===== config.mk =====
export PLATFORM = asap7
export DESIGN_NAME = alu
export DESIGN_NICKNAME = d
export VERILOG_FILES = /design/src/rtl/alu_pkg.sv /design/src/rtl/alu_divmod.sv /design/src/rtl/alu.sv
export SDC_FILE = /design/constraint.sdc
export NUM_CORES = 1
export LEC_CHECK = 0
export BUFFER_PORTS_ARGS = -buffer_cell BUFx3_ASAP7_75t_R
export CAP_MARGIN = 25
export CORE_MARGIN = 1
export CORE_UTILIZATION = 35
export CORNER = BC
export DETAILED_ROUTE_END_ITERATION = 8
export GPL_TIMING_DRIVEN = 0
export PLACE_DENSITY = 0.58
export SLEW_MARGIN = 20
export SYNTH_ARGS = -nofsm -noshare
export SYNTH_HDL_FRONTEND = slang
export SYNTH_SLANG_ARGS = --single-unit

===== constraint.sdc =====
# times in ps, capacitances in fF
create_clock -name clk -period 990 [get_ports clk]
set_input_delay 49.5 -clock clk [delete_from_list [all_inputs] [get_ports clk]]
set_output_delay 49.5 -clock clk [all_outputs]
set_load 1 [all_outputs]

===== src/rtl/alu_pkg.sv =====
// Purpose : shared opcode definitions for the W-bit unsigned ALU.
// Latency : n/a (constants only).
// Backpressure: n/a.
package alu_pkg;

  localparam int OP_W = 4;

  typedef logic [OP_W-1:0] op_t;

  localparam op_t OP_ADD = 4'd0;
  localparam op_t OP_SUB = 4'd1;
  localparam op_t OP_MUL = 4'd2;
  localparam op_t OP_DIV = 4'd3;
  localparam op_t OP_MOD = 4'd4;
  localparam op_t OP_AND = 4'd5;
  localparam op_t OP_OR  = 4'd6;
  localparam op_t OP_XOR = 4'd7;
  localparam op_t OP_NOT = 4'd8;
  localparam op_t OP_SHL = 4'd9;
  localparam op_t OP_SHR = 4'd10;

endpackage


===== src/rtl/alu_divmod.sv =====
// Purpose : combinational W-bit unsigned divider (restoring long division).
// Latency : 0 cycles, purely combinational.
// Backpressure: none; result valid whenever inputs are stable.
// Ports   : i_num dividend, i_den divisor, o_quo quotient, o_rem remainder,
//           o_dbz divisor is zero (quotient and remainder forced to 0).
module alu_divmod #(
  parameter int W = 8
) (
  input  logic [W-1:0] i_num,
  input  logic [W-1:0] i_den,
  output logic [W-1:0] o_quo,
  output logic [W-1:0] o_rem,
  output logic         o_dbz
);

  logic [W:0]   w_part;  // one extra bit so the shifted partial remainder never truncates
  logic [W-1:0] w_quo;

  always_comb begin
    w_part = '0;
    w_quo  = '0;
    for (int i = W - 1; i >= 0; i--) begin
      w_part = {w_part[W-1:0], i_num[i]};
      if (w_part >= {1'b0, i_den}) begin
        w_part   = w_part - {1'b0, i_den};
        w_quo[i] = 1'b1;
      end
    end
  end

  // A zero divisor would make every trial subtraction succeed; squash it here.
  assign o_dbz = (i_den == '0);
  assign o_quo = o_dbz ? '0 : w_quo;
  assign o_rem = o_dbz ? '0 : w_part[W-1:0];

endmodule


===== src/rtl/alu.sv =====
// Purpose : W-bit unsigned ALU, 11 opcodes, registered result and flags.
// Latency : 1 cycle, one new operation accepted every cycle.
// Backpressure: none; fully pipelined, no handshake.
// Ports   : clk, rst (sync, active-high); A, B operands; Op opcode;
//           O result; OF_UND overflow/underflow; ERR div-by-zero or bad
//           opcode; ZERO result is zero and no error.
module alu
  import alu_pkg::*;
#(
  parameter int W = 8
) (
  input  logic            clk,
  input  logic            rst,
  input  logic [W-1:0]    A,
  input  logic [W-1:0]    B,
  input  logic [OP_W-1:0] Op,
  output logic [W-1:0]    O,
  output logic            OF_UND,
  output logic            ERR,
  output logic            ZERO
);

  localparam logic [W:0] LP_W = (W+1)'(W);

  logic [W:0]     w_sum;
  logic [2*W-1:0] w_prod;
  logic [2*W-1:0] w_shl;
  logic           w_b_ge_w;
  logic [W-1:0]   w_quo;
  logic [W-1:0]   w_rem;
  logic           w_dbz;
  logic [W-1:0]   w_res;
  logic           w_of;
  logic           w_err;

  logic [W-1:0]   r_o;
  logic           r_of;
  logic           r_err;
  logic           r_zero;

  assign w_sum    = {1'b0, A} + {1'b0, B};
  assign w_prod   = {{W{1'b0}}, A} * {{W{1'b0}}, B};
  // Widened left shift: bits pushed past W-1 land in the upper half.
  assign w_shl    = {{W{1'b0}}, A} << B;
  assign w_b_ge_w = ({1'b0, B} >= LP_W);

  alu_divmod #(.W(W)) u_divmod (
    .i_num (A),
    .i_den (B),
    .o_quo (w_quo),
    .o_rem (w_rem),
    .o_dbz (w_dbz)
  );

  always_comb begin
    w_res = '0;
    w_of  = 1'b0;
    w_err = 1'b0;
    case (Op)
      OP_ADD: begin
        w_res = w_sum[W-1:0];
        w_of  = w_sum[W];
      end
      OP_SUB: begin
        w_res = A - B;
        w_of  = (A < B);
      end
      OP_MUL: begin
        w_res = w_prod[W-1:0];
        w_of  = |w_prod[2*W-1:W];
      end
      OP_DIV: begin
        w_res = w_quo;
        w_err = w_dbz;
      end
      OP_MOD: begin
        w_res = w_rem;
        w_err = w_dbz;
      end
      OP_AND: w_res = A & B;
      OP_OR:  w_res = A | B;
      OP_XOR: w_res = A ^ B;
      OP_NOT: w_res = ~A;
      OP_SHL: begin
        if (w_b_ge_w) begin
          // Every bit of A leaves the word.
          w_res = '0;
          w_of  = |A;
        end else begin
          w_res = w_shl[W-1:0];
          w_of  = |w_shl[2*W-1:W];
        end
      end
      OP_SHR: w_res = w_b_ge_w ? '0 : (A >> B);
      default: w_err = 1'b1;
    endcase
  end

  always_ff @(posedge clk) begin
    if (rst) begin
      r_o    <= '0;
      r_of   <= 1'b0;
      r_err  <= 1'b0;
      r_zero <= 1'b0;
    end else begin
      r_o    <= w_res;
      r_of   <= w_of & ~w_err;
      r_err  <= w_err;
      r_zero <= (w_res == '0) & ~w_err;
    end
  end

  assign O      = r_o;
  assign OF_UND = r_of;
  assign ERR    = r_err;
  assign ZERO   = r_zero;

endmodule


# [Yosys cells after proc, flatten, opt, wreduce, memory -nomap -nowiden]
# Index checks and enable logic that the tools add are counted.
# W data, S select, Z words.
[totals] elab_cells=76 latch_bits=0 romBits=0 n_memories=0 regBits=11 out_inout_bits=11 ramBits=0 input_bits=22
[op_classes] n_div=0 multipliers=1 addsub=10 n_reduce_logical=8 magnitude_cmp=10 n_mux=24 n_shift=2 n_eq_ne=10 n_bitwise=7
[ops] operator="$mux W8" n=12
[ops] operator="$pmux W8 S11" n=1
[ops] operator="$sub A8 B8 Y8" n=8
[ops] operator="$ge A9 B8 Y1" n=7
[ops] operator="$reduce_or A8 Y1" n=3
[ops] operator="$eq A4 B3 Y1 const B" n=4
[ops] operator="$logic_not A8 Y1" n=2
[ops] operator="$mul A8 B8 Y16" n=1
[ops] operator="$shl A8 B8 Y16" n=1
[ops] operator="$eq A4 B4 Y1 const B" n=3
[ops] operator="$add A8 B8 Y9" n=1
[ops] operator="$mux W1" n=9
[ops] operator="$reduce_or A9 Y1" n=1
[ops] operator="$and A8 B8 Y8" n=1
[ops] operator="$eq A4 B2 Y1 const B" n=2
[ops] operator="$ge A1 B8 Y1" n=1
[ops] operator="$ge A8 B4 Y1 const B" n=1
[ops] operator="$lt A8 B8 Y1" n=1
[ops] operator="$not A8 Y8" n=1
[ops] operator="$or A8 B8 Y8" n=1
[ops] operator="$shr A8 B8 Y8" n=1
[ops] operator="$sub A1 B8 Y8" n=1
[ops] operator="$xor A8 B8 Y8" n=1
[ops] operator="$eq A4 B1 Y1 const B" n=1
[ops] operator="other kinds (6)" n=7

# [Depth between registers and ports, before layout]
# Gate-level depths: netlist of run 1.
[logic_depth] depth_word=20 depth_mapped=50 ltp_nobuf=46

# [Cells and area by module]
# A second synthesis of run 1 with hierarchy kept.
[hier_totals] cells_unflattened=972 hier_area_um2=106.128
[modules_own_cells] module="alu" n_inst=1 cells_each=553 area_per_inst_um2=60.420 seq_area_each_um2=3.208
[modules_own_cells] module="alu_divmod" n_inst=1 cells_each=419 area_per_inst_um2=45.708 seq_area_each_um2=0.000

# [Worst setup path before layout of run 1]
# Ideal clock, no wire load.
[synth_timing] path_kind="input-to-reg" from="input port B[0]" to="register r_zero (netlist: ZERO)" cell_stages=50 t_required_ps=975.2 setup_slack_ps=-115.6 t_arrival_ps=1090.8 n_path_buf=6 setup_ps=14.8 cell_sequence="BUFx2 -> BUFx2 -> BUFx2 -> BUFx2 -> AND2x2 -> FAx1 -> AND2x2 -> AND4x1 -> OA22x2 -> NAND2x1 -> MAJx2 -> OR3x1 -> AND2x2 -> FAx1 -> INVx1 -> OR3x1 -> AOI221x1 -> OR4x2 -> [... 14 more ...] -> XNOR2x2 -> INVx1 -> FAx1 -> NAND2x1 -> OA211x2 -> AO22x1 -> XNOR2x2 -> AND2x2 -> OR3x1 -> OR5x1 -> MAJx2 -> OA21x2 -> BUFx6f -> AND2x4 -> AO211x2 -> AO221x1 -> OR5x1 -> NOR3x1"
[synth_between] elab_chain_len=20 elab_cells_between_ends=51 cone_classes="add/sub: 10; mul: 1; order compare: 9; shift: 2; mux: 22; bitwise: 5; reduce/logical: 2"
[synth_lines] item="start, declared" line="alu.sv:15" rtl="input logic [W-1:0] B,"
[synth_lines] item="$sub A1 B8 Y8 or $ge A1 B8 Y1 (tied branches)" line="alu_divmod.sv:25, alu_divmod.sv:24"
[synth_lines] item="$mux W8" line="alu_divmod.sv:24" rtl="if (w_part >= {1'b0, i_den}) begin"
[synth_lines] item="$sub A8 B8 Y8 or $ge A9 B8 Y1 (tied branches)" line="alu_divmod.sv:25, alu_divmod.sv:24"
[synth_lines] item="$mux W8" line="alu_divmod.sv:24"
[synth_lines] item="$sub A8 B8 Y8 or $ge A9 B8 Y1 (tied branches)" line="alu_divmod.sv:25, alu_divmod.sv:24"
[synth_lines] item="$mux W8" line="alu_divmod.sv:24"
[synth_lines] item="$sub A8 B8 Y8 or $ge A9 B8 Y1 (tied branches)" line="alu_divmod.sv:25, alu_divmod.sv:24"
[synth_lines] item="$mux W8" line="alu_divmod.sv:24"
[synth_lines] item="[... 4 more ...]"
[synth_lines] item="$sub A8 B8 Y8 or $ge A9 B8 Y1 (tied branches)" line="alu_divmod.sv:25, alu_divmod.sv:24"
[synth_lines] item="$mux W8" line="alu_divmod.sv:24"
[synth_lines] item="$sub A8 B8 Y8 or $ge A9 B8 Y1 (tied branches)" line="alu_divmod.sv:25, alu_divmod.sv:24"
[synth_lines] item="$mux W8 or $mux W1 (tied branches)" line="alu_divmod.sv:24"
[synth_lines] item="$mux W8, on equally long branches" line="alu_divmod.sv:34, alu_divmod.sv:33"
[synth_lines] item="$pmux W8 S11" line="alu.sv:59" rtl="case (Op)"
[synth_lines] item="$logic_not A8 Y1" line="alu.sv:109" rtl="r_zero <= (w_res == '0) & ~w_err;"
[synth_lines] item="$and A1 B1 Y1 (*)" line="alu.sv:109"
[synth_lines] item="end signal, assigned" line="alu.sv:109"
[synth_lines] item="end, declared" line="alu.sv:39" rtl="logic r_zero;"
# Every way passes the cells marked *; elsewhere a longest branch is shown, timed or not.
# A chain may end at the register's enable or synchronous reset.

# [Final worst setup path of run 1]
[layout_timing] from="input port B[1]" to="register r_zero (netlist: ZERO)"
[layout_between] elab_chain_len=20 elab_cells_between_ends=51 cone_classes="add/sub: 10; mul: 1; order compare: 9; shift: 2; mux: 22; bitwise: 5; reduce/logical: 2"
[layout_lines] item="$sub A1 B8 Y8 or $ge A1 B8 Y1 (tied branches)" line="alu_divmod.sv:25, alu_divmod.sv:24"
[layout_lines] item="$mux W8" line="alu_divmod.sv:24"
[layout_lines] item="$sub A8 B8 Y8 or $ge A9 B8 Y1 (tied branches)" line="alu_divmod.sv:25, alu_divmod.sv:24"
[layout_lines] item="$mux W8" line="alu_divmod.sv:24"
[layout_lines] item="$sub A8 B8 Y8 or $ge A9 B8 Y1 (tied branches)" line="alu_divmod.sv:25, alu_divmod.sv:24"
[layout_lines] item="$mux W8" line="alu_divmod.sv:24"
[layout_lines] item="$sub A8 B8 Y8 or $ge A9 B8 Y1 (tied branches)" line="alu_divmod.sv:25, alu_divmod.sv:24"
[layout_lines] item="$mux W8" line="alu_divmod.sv:24"
[layout_lines] item="[... 4 more ...]"
[layout_lines] item="$sub A8 B8 Y8 or $ge A9 B8 Y1 (tied branches)" line="alu_divmod.sv:25, alu_divmod.sv:24"
[layout_lines] item="$mux W8" line="alu_divmod.sv:24"
[layout_lines] item="$ge A9 B8 Y1 or $sub A8 B8 Y8 (tied branches)" line="alu_divmod.sv:24, alu_divmod.sv:25"
[layout_lines] item="$mux W8 or $mux W1 (tied branches)" line="alu_divmod.sv:24"
[layout_lines] item="$mux W8, on equally long branches" line="alu_divmod.sv:34, alu_divmod.sv:33"
[layout_lines] item="$pmux W8 S11" line="alu.sv:59"
[layout_lines] item="$logic_not A8 Y1" line="alu.sv:109"
[layout_lines] item="$and A1 B1 Y1 (*)" line="alu.sv:109"
# Marked as above.

==> impl_metrics.tcl, run 1 <==
set metrics [dict create \
    status "finished with violations" \
    violations "setup timing" \
    design.core.area_um2 300 \
    rows 64 \
    dr.pass1.iters 4 \
    crit_path_end_kind "register" \
    clockPowerShare_pct 3.9 \
    max_stage_delay_ps 55 \
    grt_pass1_wl_um 4590 \
    drv_slew 0 \
    critPathKind "input pin to register" \
    stdcell_area_um2 119 \
    grt_max_degree 21 \
    worstMarginPinSlew_ps 104 \
    timing_hold_violations_final 0 \
    ir_worst_vdd_v 0.000618 \
    drive_above_1_share_pct 48.2 \
    viasPerCell 8.03 \
    required_ps 1016 \
    min_path_type "input pin to register" \
    relSlewSlack_pct 67.4 \
    seqPwrFrac_pct 5.6 \
    vias 9500 \
    yosys_warnings 1 \
    ys_async_sr_fraction_pct 0 \
    wire_per_inst_um 2.59 \
    die_w_um 19.4 \
    drc 0 \
    gr-total-overflow 0 \
    yosys_register_bits 11 \
    synth_cell_types 49 \
    critPathLaunch "B[1]" \
    totalWireLength_um 3060 \
    comb_power_share_pct 90.5 \
    path_clk_slew_ps 11 \
    drtIter0Drc 255 \
    cp_slowest_cell "FAx1" \
    fin_crit_sh_pct 102 \
    synth_commonest_cells "107 x AND2x2, 100 x INVx1, 68 x NAND2x1, 57 x XNOR2x2, 55 x BUFx2" \
    synth_top_area_share_pct 9.64 \
    syn_avg_cell_area_um2 0.109 \
    layoutNonFillerInstCount 1183 \
    cp_max_fo 9 \
    htreeDepth 1 \
    yosysSeqAreaShare_pct 3.03 \
    cp-start-kind "input pin" \
    hpwl_um 2470 \
    cts_buffers 3 \
    ant_nets 0 \
    ys_top_cells_by_area "FAx1 9.6%, AND2x2 8.8%, XNOR2x2 8.6%, NAND2x1 5.6%, AO21x1 4.3%" \
    layout_setup_ws_ps -22.6 \
    cts-root-buf "BUFx4" \
    synth_ff_type "DFFHQNx1" \
    yosys.cell_count.top_type "AND2x2" \
    pwr_density_cell_nw_per_um2 2950 \
    grt_usage_pct 9.44 \
    synth_top_cell_by_area "FAx1" \
    power_w 0.000352 \
    max-cap-violations 0 \
    clock_sinks 11 \
    start_util_pct 35.4 \
    dieHeight_um 19.4 \
    setup_violations 3 \
    grt_pass1_vias 8221 \
    p_sw_w 0.000161 \
    synth.cell_area_um2 106 \
    hp-start "Op[3]" \
    portBuffers 30 \
    syn_inst 968 \
    max-clock-path-buffers 2 \
    min_path_cells 3 \
    dp_cells 1126 \
    nets 1128 \
    io_pins 33 \
    hold_ws_ps 46.0 \
    syn_nets 1040 \
    rsz0062_at_grt "true" \
    routabilityCongestion 0.640 \
    switching_share_pct 45.8 \
    intPower_w 0.000190 \
    cp.arrival_ps 1039 \
    diodes 0 \
    die-area_um2 376 \
    synthToLayoutAreaGrowth_pct 12.5 \
    leakage_nw 87.1 \
    dp_slack_ps -149 \
    max_clock_freq_mhz 988 \
    post-route-min-period_ps 1013 \
    place_area_um2 113 \
    cts_tree "done" \
]
[cell type report]
class	instances	area, um^2
plain buffers	54	4.37
clock buffers	4	0.379
flip-flops and latches	11	3.21
repair buffers	91	8.86
fillers	1576	180
well taps	128	3.73
inverters	101	4.48
multi-input cells	794	94.1
[what timing repair did]
action,CTS,global route
pin swaps,50,55
endpoints found under the setup margin,9,9
gates cloned,0,0
hold buffers,0,0
setup buffers,41,21
resized for setup,23,2
[per-stage QoR]
step	TNS [ps]	utilization, %
finish	-42.2	39.8
global placement	-1038	37.8
floorplan	-255	-
CTS	-55.0	39.2
global route	-176	39.8
detailed placement	-1048	37.8
[placed cells by master (no fill, tap or decap), drive strengths merged, types with 24 or more instances in the layout]
cell type | netlist | final
BUF | 62 | 149
AND2 | 108 | 108
INV | 101 | 101
NAND2 | 69 | 69
XNOR2 | 58 | 58
AO21 | 52 | 52
FA | 50 | 50
OR3 | 49 | 49
AND3 | 42 | 42
OA21 | 41 | 41
OA211 | 36 | 36
OR4 | 35 | 35
NOR2 | 33 | 33
MAJ | 31 | 31
OR2 | 24 | 24
[worst paths after layout]
| path | slack [ps] | end |
|---|---|---|
| min | 46 | ERR$_SDFF_PP0_ |
| max | -23 | ZERO$_SDFF_PP0_ |
[registers in the layout (all words and copies together), names as in the netlist]
register	cells
O	8
ERR	1
OF_UND	1
ZERO	1
[kinds of logic after synthesis]
family,Yosys count,synth area share (%)
fa+ha+maj,81,13.5
compound gates,240,28.4
flops,11,3.03
xor+xnor,73,11.1
simple gates,400,35.3
buf+inv,163,8.80
[power by group through the flow]
| stage | sequential, W | combinational, W | clock, W |
|---|---|---|---|
| final | 0.0000196 | 0.000318 | 0.0000137 |
| after global routing | 0.0000196 | 0.000330 | 0.0000145 |
| after global placement | 0.0000201 | 0.000301 | 0 |
| after CTS | 0.0000196 | 0.000313 | 0.0000138 |
| after floorplan | 0.0000200 | 0.000269 | 0 |
| after detailed placement | 0.0000201 | 0.000301 | 0 |
[layer usage]
metal / wire, um / track usage [%] / share of wire, % / vias up
M1: - / - / - / 3481
M2: 1170 / 23.0 / 38 / 5261
M3: 1500 / 19.3 / 49 / 675
M4: 312 / 1.50 / 10 / 75
M5: 69 / 1.47 / 2.3 / 6
M6: 1 / 0 / 0.033 / 2
M7: 2 / 0.0743 / 0.065 / -
[critical path, delay by kind of cell]
| family | cells | cell delay [ps] |
|---|---|---|
| and+or+nand+nor | 19 | 377 |
| AOI/OAI and AO/OA | 10 | 221 |
| adders and majority gates | 6 | 177 |
| xor gates and xnor gates | 4 | 103 |
| buffers and inverters | 8 | 90 |
No activity file was read; power rests on OpenSTA's default activity.
==> run 2: changes to the inputs <==
--- a/config.mk
+++ b/config.mk
@@ -6,7 +6,7 @@
 export NUM_CORES = 1
 export LEC_CHECK = 0
 export BUFFER_PORTS_ARGS = -buffer_cell BUFx3_ASAP7_75t_R
-export CAP_MARGIN = 25
+export CAP_MARGIN = 0
 export CORE_MARGIN = 1
 export CORE_UTILIZATION = 35
 export CORNER = BC
==> constraint.sdc (replaced) <==
# times in ps, capacitances in fF
create_clock -name clk -period 825 [get_ports clk]
set_input_delay 41.25 -clock clk [delete_from_list [all_inputs] [get_ports clk]]
set_output_delay 41.25 -clock clk [all_outputs]
set_load 1 [all_outputs]
==> run 2 against run 1 <==
Effect of this change: the run still ends with setup timing unresolved; die area stayed put; clock power is 20% higher; global-route usage is 0.17 points higher; worst hold slack worse by 8.5 ps; routed wire length is 0.65% higher; sequential share of layout area hardly changed; sequential power is 20% higher; combinational power is 22% higher; first-iteration DRC count is 16% lower; power is 22% higher; critical path type unchanged; critical endpoint unchanged; largest cell class unchanged.
==> impl_metrics.tcl, run 2 (synthesis gave the netlist of run 1 again) <==
set metrics [dict create \
    dp_slack_ps -308 \
    diodes 0 \
    seq_area_um2 3.21 \
    worstMarginPinSlew_ps 107 \
    cts_tree "done" \
    dr.pass1.iters 4 \
    viasPerCell 8.08 \
    drc 0 \
    routabilityCongestion 0.645 \
    status "finished with violations" \
    grt_max_degree 21 \
    relSlewSlack_pct 66.6 \
    die_w_um 19.4 \
    drtIter0Drc 215 \
    timing_hold_violations_final 0 \
    max-clock-path-buffers 2 \
    crit_path_end_kind "register" \
    cts-root-buf "BUFx4" \
    rsz0062_at_grt "true" \
    portBuffers 30 \
    final_common_cell "AND2x2" \
    die-area_um2 376 \
    nets 1136 \
    grt_usage_pct 9.60 \
    cts_buffers 3 \
    cp_max_fo 7 \
    vias 9629 \
    wire_per_inst_um 2.59 \
    grt_pass1_wl_um 4680 \
    drive_above_1_share_pct 48.7 \
    ir_worst_vdd_v 0.000755 \
    critPathLaunch "B[4]" \
    cp.arrival_ps 1026 \
    max_stage_delay_ps 31 \
    start_util_pct 35.4 \
    clock_sinks 11 \
    ant_nets 0 \
    max_clock_freq_mhz 1000 \
    power_w 0.000428 \
    path_clk_slew_ps 11 \
    io_pins 33 \
    critPathKind "input pin to register" \
    pwr_density_cell_nw_per_um2 3560 \
    fillers 1589 \
    setup_violations 9 \
    design.core.area_um2 300 \
    layout_setup_ws_ps -175 \
    grt_pass1_vias 8451 \
    fin_crit_sh_pct 121 \
    rows 64 \
    violations "setup timing" \
    multiInputGateArea_um2 94.1 \
    synthToLayoutAreaGrowth_pct 13.5 \
    max-cap-violations 0 \
    hpwl_um 2490 \
    hp-start "Op[3]" \
    htreeDepth 1 \
    gr-total-overflow 0 \
    min_path_type "input pin to register" \
    leakage_nw 88.4 \
    required_ps 851 \
    final_cell_mix "103 x AND2x2, 97 x INVx1, 90 x BUFx3" \
    largest_register_ff_count 8 \
    totalWireLength_um 3080 \
    post-route-min-period_ps 1000 \
    cp_slowest_cell "FAx1" \
    dieHeight_um 19.4 \
    cp-start-kind "input pin" \
    drv_slew 0 \
    cts_hold_buffers 0 \
]
-- run 2: cell count changes in the layout (fill, tap and decap cells not counted) --
cell and delta:
AO21x2 +2, BUFx6f +3, BUFx3 +5, BUFx12f +1, AO21x1 -2, BUFx2 -1
-- run 2: cell type report --
cell class	instances	area share (%)
Multi-Input combinational cell	794	78.3
Timing Repair Buffer	97	7.91
Clock buffer	4	0.315
Sequential cell	11	2.67
Inverter	101	3.72
Tap cell	128	3.10
Buffer	56	3.99
-- run 2: through the flow --
step                      utilization (%)  TNS [ps]  instances  instance area [um^2]  hold slack, ps
after detailed placement             37.8     -2481       1126                   113            75.3
after floorplan                         -     -1665        968                   107            59.8
after global placement               37.8     -2460       1126                   113            75.6
after CTS                            39.9     -1315       1186                   120            37.3
after global routing                 40.1     -1545       1191                   120            38.9
final                                40.1     -1340       1191                   120            37.5
-- run 2: final timing paths --
kind / to / slack [ps] / cells past startpoint
max: ZERO$_SDFF_PP0_ / -175 / 52
min: ERR$_SDFF_PP0_ / 38 / 3
-- run 2: what timing repair did --
item | CTS | global route
setup buffers | 62 | 5
resized for setup | 30 | 5
setup endpoints to repair | 9 | 9
hold endpoints to repair | 0 | 0
pin swaps | 68 | 34
-- run 2: routing by layer --
layer	global-route usage, %	wire [um]	share of wire [%]
M4	1.22	325	11
M6	0	0	0
M3	20.4	1530	50
M7	0	0	0
M5	0.738	40	1.3
M2	23.5	1180	38
-- run 2: where the power goes --
group	internal [W]	switching, W	leakage (nW)
Clock	0.0000102	0.00000626	0.272
Sequential	0.0000230	0.000000480	1.79
Combinational	0.000200	0.000189	86.3
Total	0.000233	0.000195	88.4
-- run 2: critical path, delay by kind of cell --
kind / cells / cell delay, ps
simple gates: 21 / 369
compound gates: 12 / 242
fa+ha+maj: 5 / 128
xor+xnor: 5 / 124
buf+inv: 9 / 111
==> run 3: changes to the inputs <==
--- a/config.mk
+++ b/config.mk
@@ -8,12 +8,11 @@
 export BUFFER_PORTS_ARGS = -buffer_cell BUFx3_ASAP7_75t_R
 export CAP_MARGIN = 0
 export CORE_MARGIN = 1
-export CORE_UTILIZATION = 35
+export CORE_UTILIZATION = 55
 export CORNER = BC
 export DETAILED_ROUTE_END_ITERATION = 8
 export GPL_TIMING_DRIVEN = 0
-export PLACE_DENSITY = 0.58
-export SLEW_MARGIN = 20
+export PLACE_DENSITY = 0.81
 export SYNTH_ARGS = -nofsm -noshare
 export SYNTH_HDL_FRONTEND = slang
 export SYNTH_SLANG_ARGS = --single-unit
==> run 3 against run 2 <==
Effect of this change: the run still ends with setup timing unresolved; combinational power barely moved; first-iteration DRC count rose by 12%; highest routed layer unchanged; critical endpoint unchanged; flip-flop and latch count did not move; via count rose by 0.73%; die area fell by 33%; global-route usage rose by 3.7 points; clock power barely moved; fmax rose by 0.14%; sequential power barely moved; worst hold slack improved by 0.43 ps; core utilization rose by 23 points; final area fell by 0.21%.
==> impl_metrics.tcl, run 3 (synthesis gave the netlist of run 1 again) <==
set metrics [dict create \
    cp-start-kind "input pin" \
    fin_crit_sh_pct 121 \
    pwr_density_cell_nw_per_um2 3540 \
    final_common_cell "AND2x2" \
    die-area_um2 252 \
    portBuffers 30 \
    intPower_w 0.000231 \
    path_clk_slew_ps 11 \
    layout_setup_ws_ps -173 \
    fillers 1058 \
    drv_slew 0 \
    diodes 0 \
    die_w_um 15.9 \
    rows 51 \
    nets 1144 \
    synthToLayoutAreaGrowth_pct 13.3 \
    clock_sinks 11 \
    crit_path_end_kind "register" \
    routabilityCongestion 0.661 \
    cp_max_fo 8 \
    switching_share_pct 45.5 \
    ant_nets 0 \
    largest_register_ff_count 8 \
    post-route-min-period_ps 998 \
    timing_hold_violations_final 0 \
    max-clock-path-buffers 2 \
    cts_hold_buffers 0 \
    design.core.area_um2 190 \
    critical_path_buf_inv_count 7 \
    setup_violations 9 \
    worstMarginPinSlew_ps 109 \
    seqPwrFrac_pct 5.5 \
    cts_tree "done" \
    htreeDepth 1 \
    dieHeight_um 15.9 \
    cp_slowest_cell "OR5x1" \
    comb_power_share_pct 90.6 \
    relSlewSlack_pct 66.1 \
    cp.arrival_ps 1024 \
    dp_slack_ps -300 \
    wire_per_inst_um 2.38 \
    max_stage_delay_ps 36 \
    grt_pass1_vias 8622 \
    status "finished with violations" \
    viasPerCell 8.27 \
    tns_ps -1332 \
    start_util_pct 55.6 \
    max_clock_freq_mhz 1000 \
    crit_family "simple AND/OR/NAND/NOR gates" \
    min_path_type "input pin to register" \
    grt_pass1_wl_um 4330 \
    totalWireLength_um 2800 \
    drtIter0Drc 240 \
    hpwl_um 2220 \
    drc 0 \
    dr.pass1.iters 4 \
    cts_buffers 3 \
    io_pins 33 \
    grt_max_degree 21 \
    required_ps 851 \
    p_sw_w 0.000194 \
    clockPowerShare_pct 3.9 \
    critPathKind "input pin to register" \
    max-cap-violations 0 \
    drive_above_1_share_pct 49.1 \
    violations "setup timing" \
    rsz0062_at_grt "true" \
    hold_ws_ps 38.0 \
    leakage_nw 88.9 \
    vias 9699 \
    final_cell_mix "103 x AND2x2, 99 x BUFx3, 97 x INVx1" \
    gr-total-overflow 0 \
    grt_usage_pct 13.3 \
    ir_worst_vdd_v 0.00119 \
    cts-root-buf "BUFx4" \
]
run 3: cell count changes in the layout (fill, tap and decap cells not counted), sizes merged:
cell	change
BUF	+8
run 3: path summary, 6_finish.rpt:
kind | slack (ps) | depth (start not counted) | end | start
setup / recovery | -173 | 50 | ZERO$_SDFF_PP0_ | B[4]
hold / removal | 38 | 3 | ERR$_SDFF_PP0_ | Op[3]
run 3: power by group through the flow:
stage / logic, W / registers [W] / clock network, W
2_1_floorplan: 0.000323 / 0.0000240 / 0
6_report: 0.000385 / 0.0000235 / 0.0000164
3_5_place_dp: 0.000359 / 0.0000241 / 0
5_1_grt: 0.000398 / 0.0000236 / 0.0000170
4_1_cts: 0.000377 / 0.0000235 / 0.0000165
3_3_place_gp: 0.000356 / 0.0000241 / 0
run 3: what timing repair did:
action                     in CTS  in global routing
setup buffers                  56                 19
gates cloned                    0                  0
pin swaps                      69                 48
setup endpoints to repair       9                  9
hold endpoints to repair        0                  0
gates resized for setup        26                  7
run 3: layout make-up:
| type | instances | area (um^2) | area share, % |
|---|---|---|---|
| clock buffer | 4 | 0.379 | 0.316 |
| buffer | 56 | 4.78 | 3.99 |
| timing repair buffer | 105 | 9.94 | 8.29 |
| multi-input combinational | 794 | 94.2 | 78.5 |
| tap | 102 | 2.97 | 2.48 |
| inverter | 101 | 4.49 | 3.74 |
| sequential | 11 | 3.21 | 2.67 |
run 3: through the flow:
step	utilization [%]	total power, W	area [um^2]	cells
after global placement	59.1	0.000380	113	1100
after global routing	63.0	0.000439	120	1173
after CTS	62.1	0.000417	118	1155
after floorplan	-	0.000347	107	968
final	63.0	0.000425	120	1173
after detailed placement	59.1	0.000383	113	1100
run 3: per-layer routing:
layer	GRT usage [%]	wire length [um]	up-vias
M6	0	0	0
M7	0	0	-
M1	-	-	3510
M4	2.96	411	77
M3	28.2	1410	853
M5	2.04	71	0
M2	30.7	904	5259
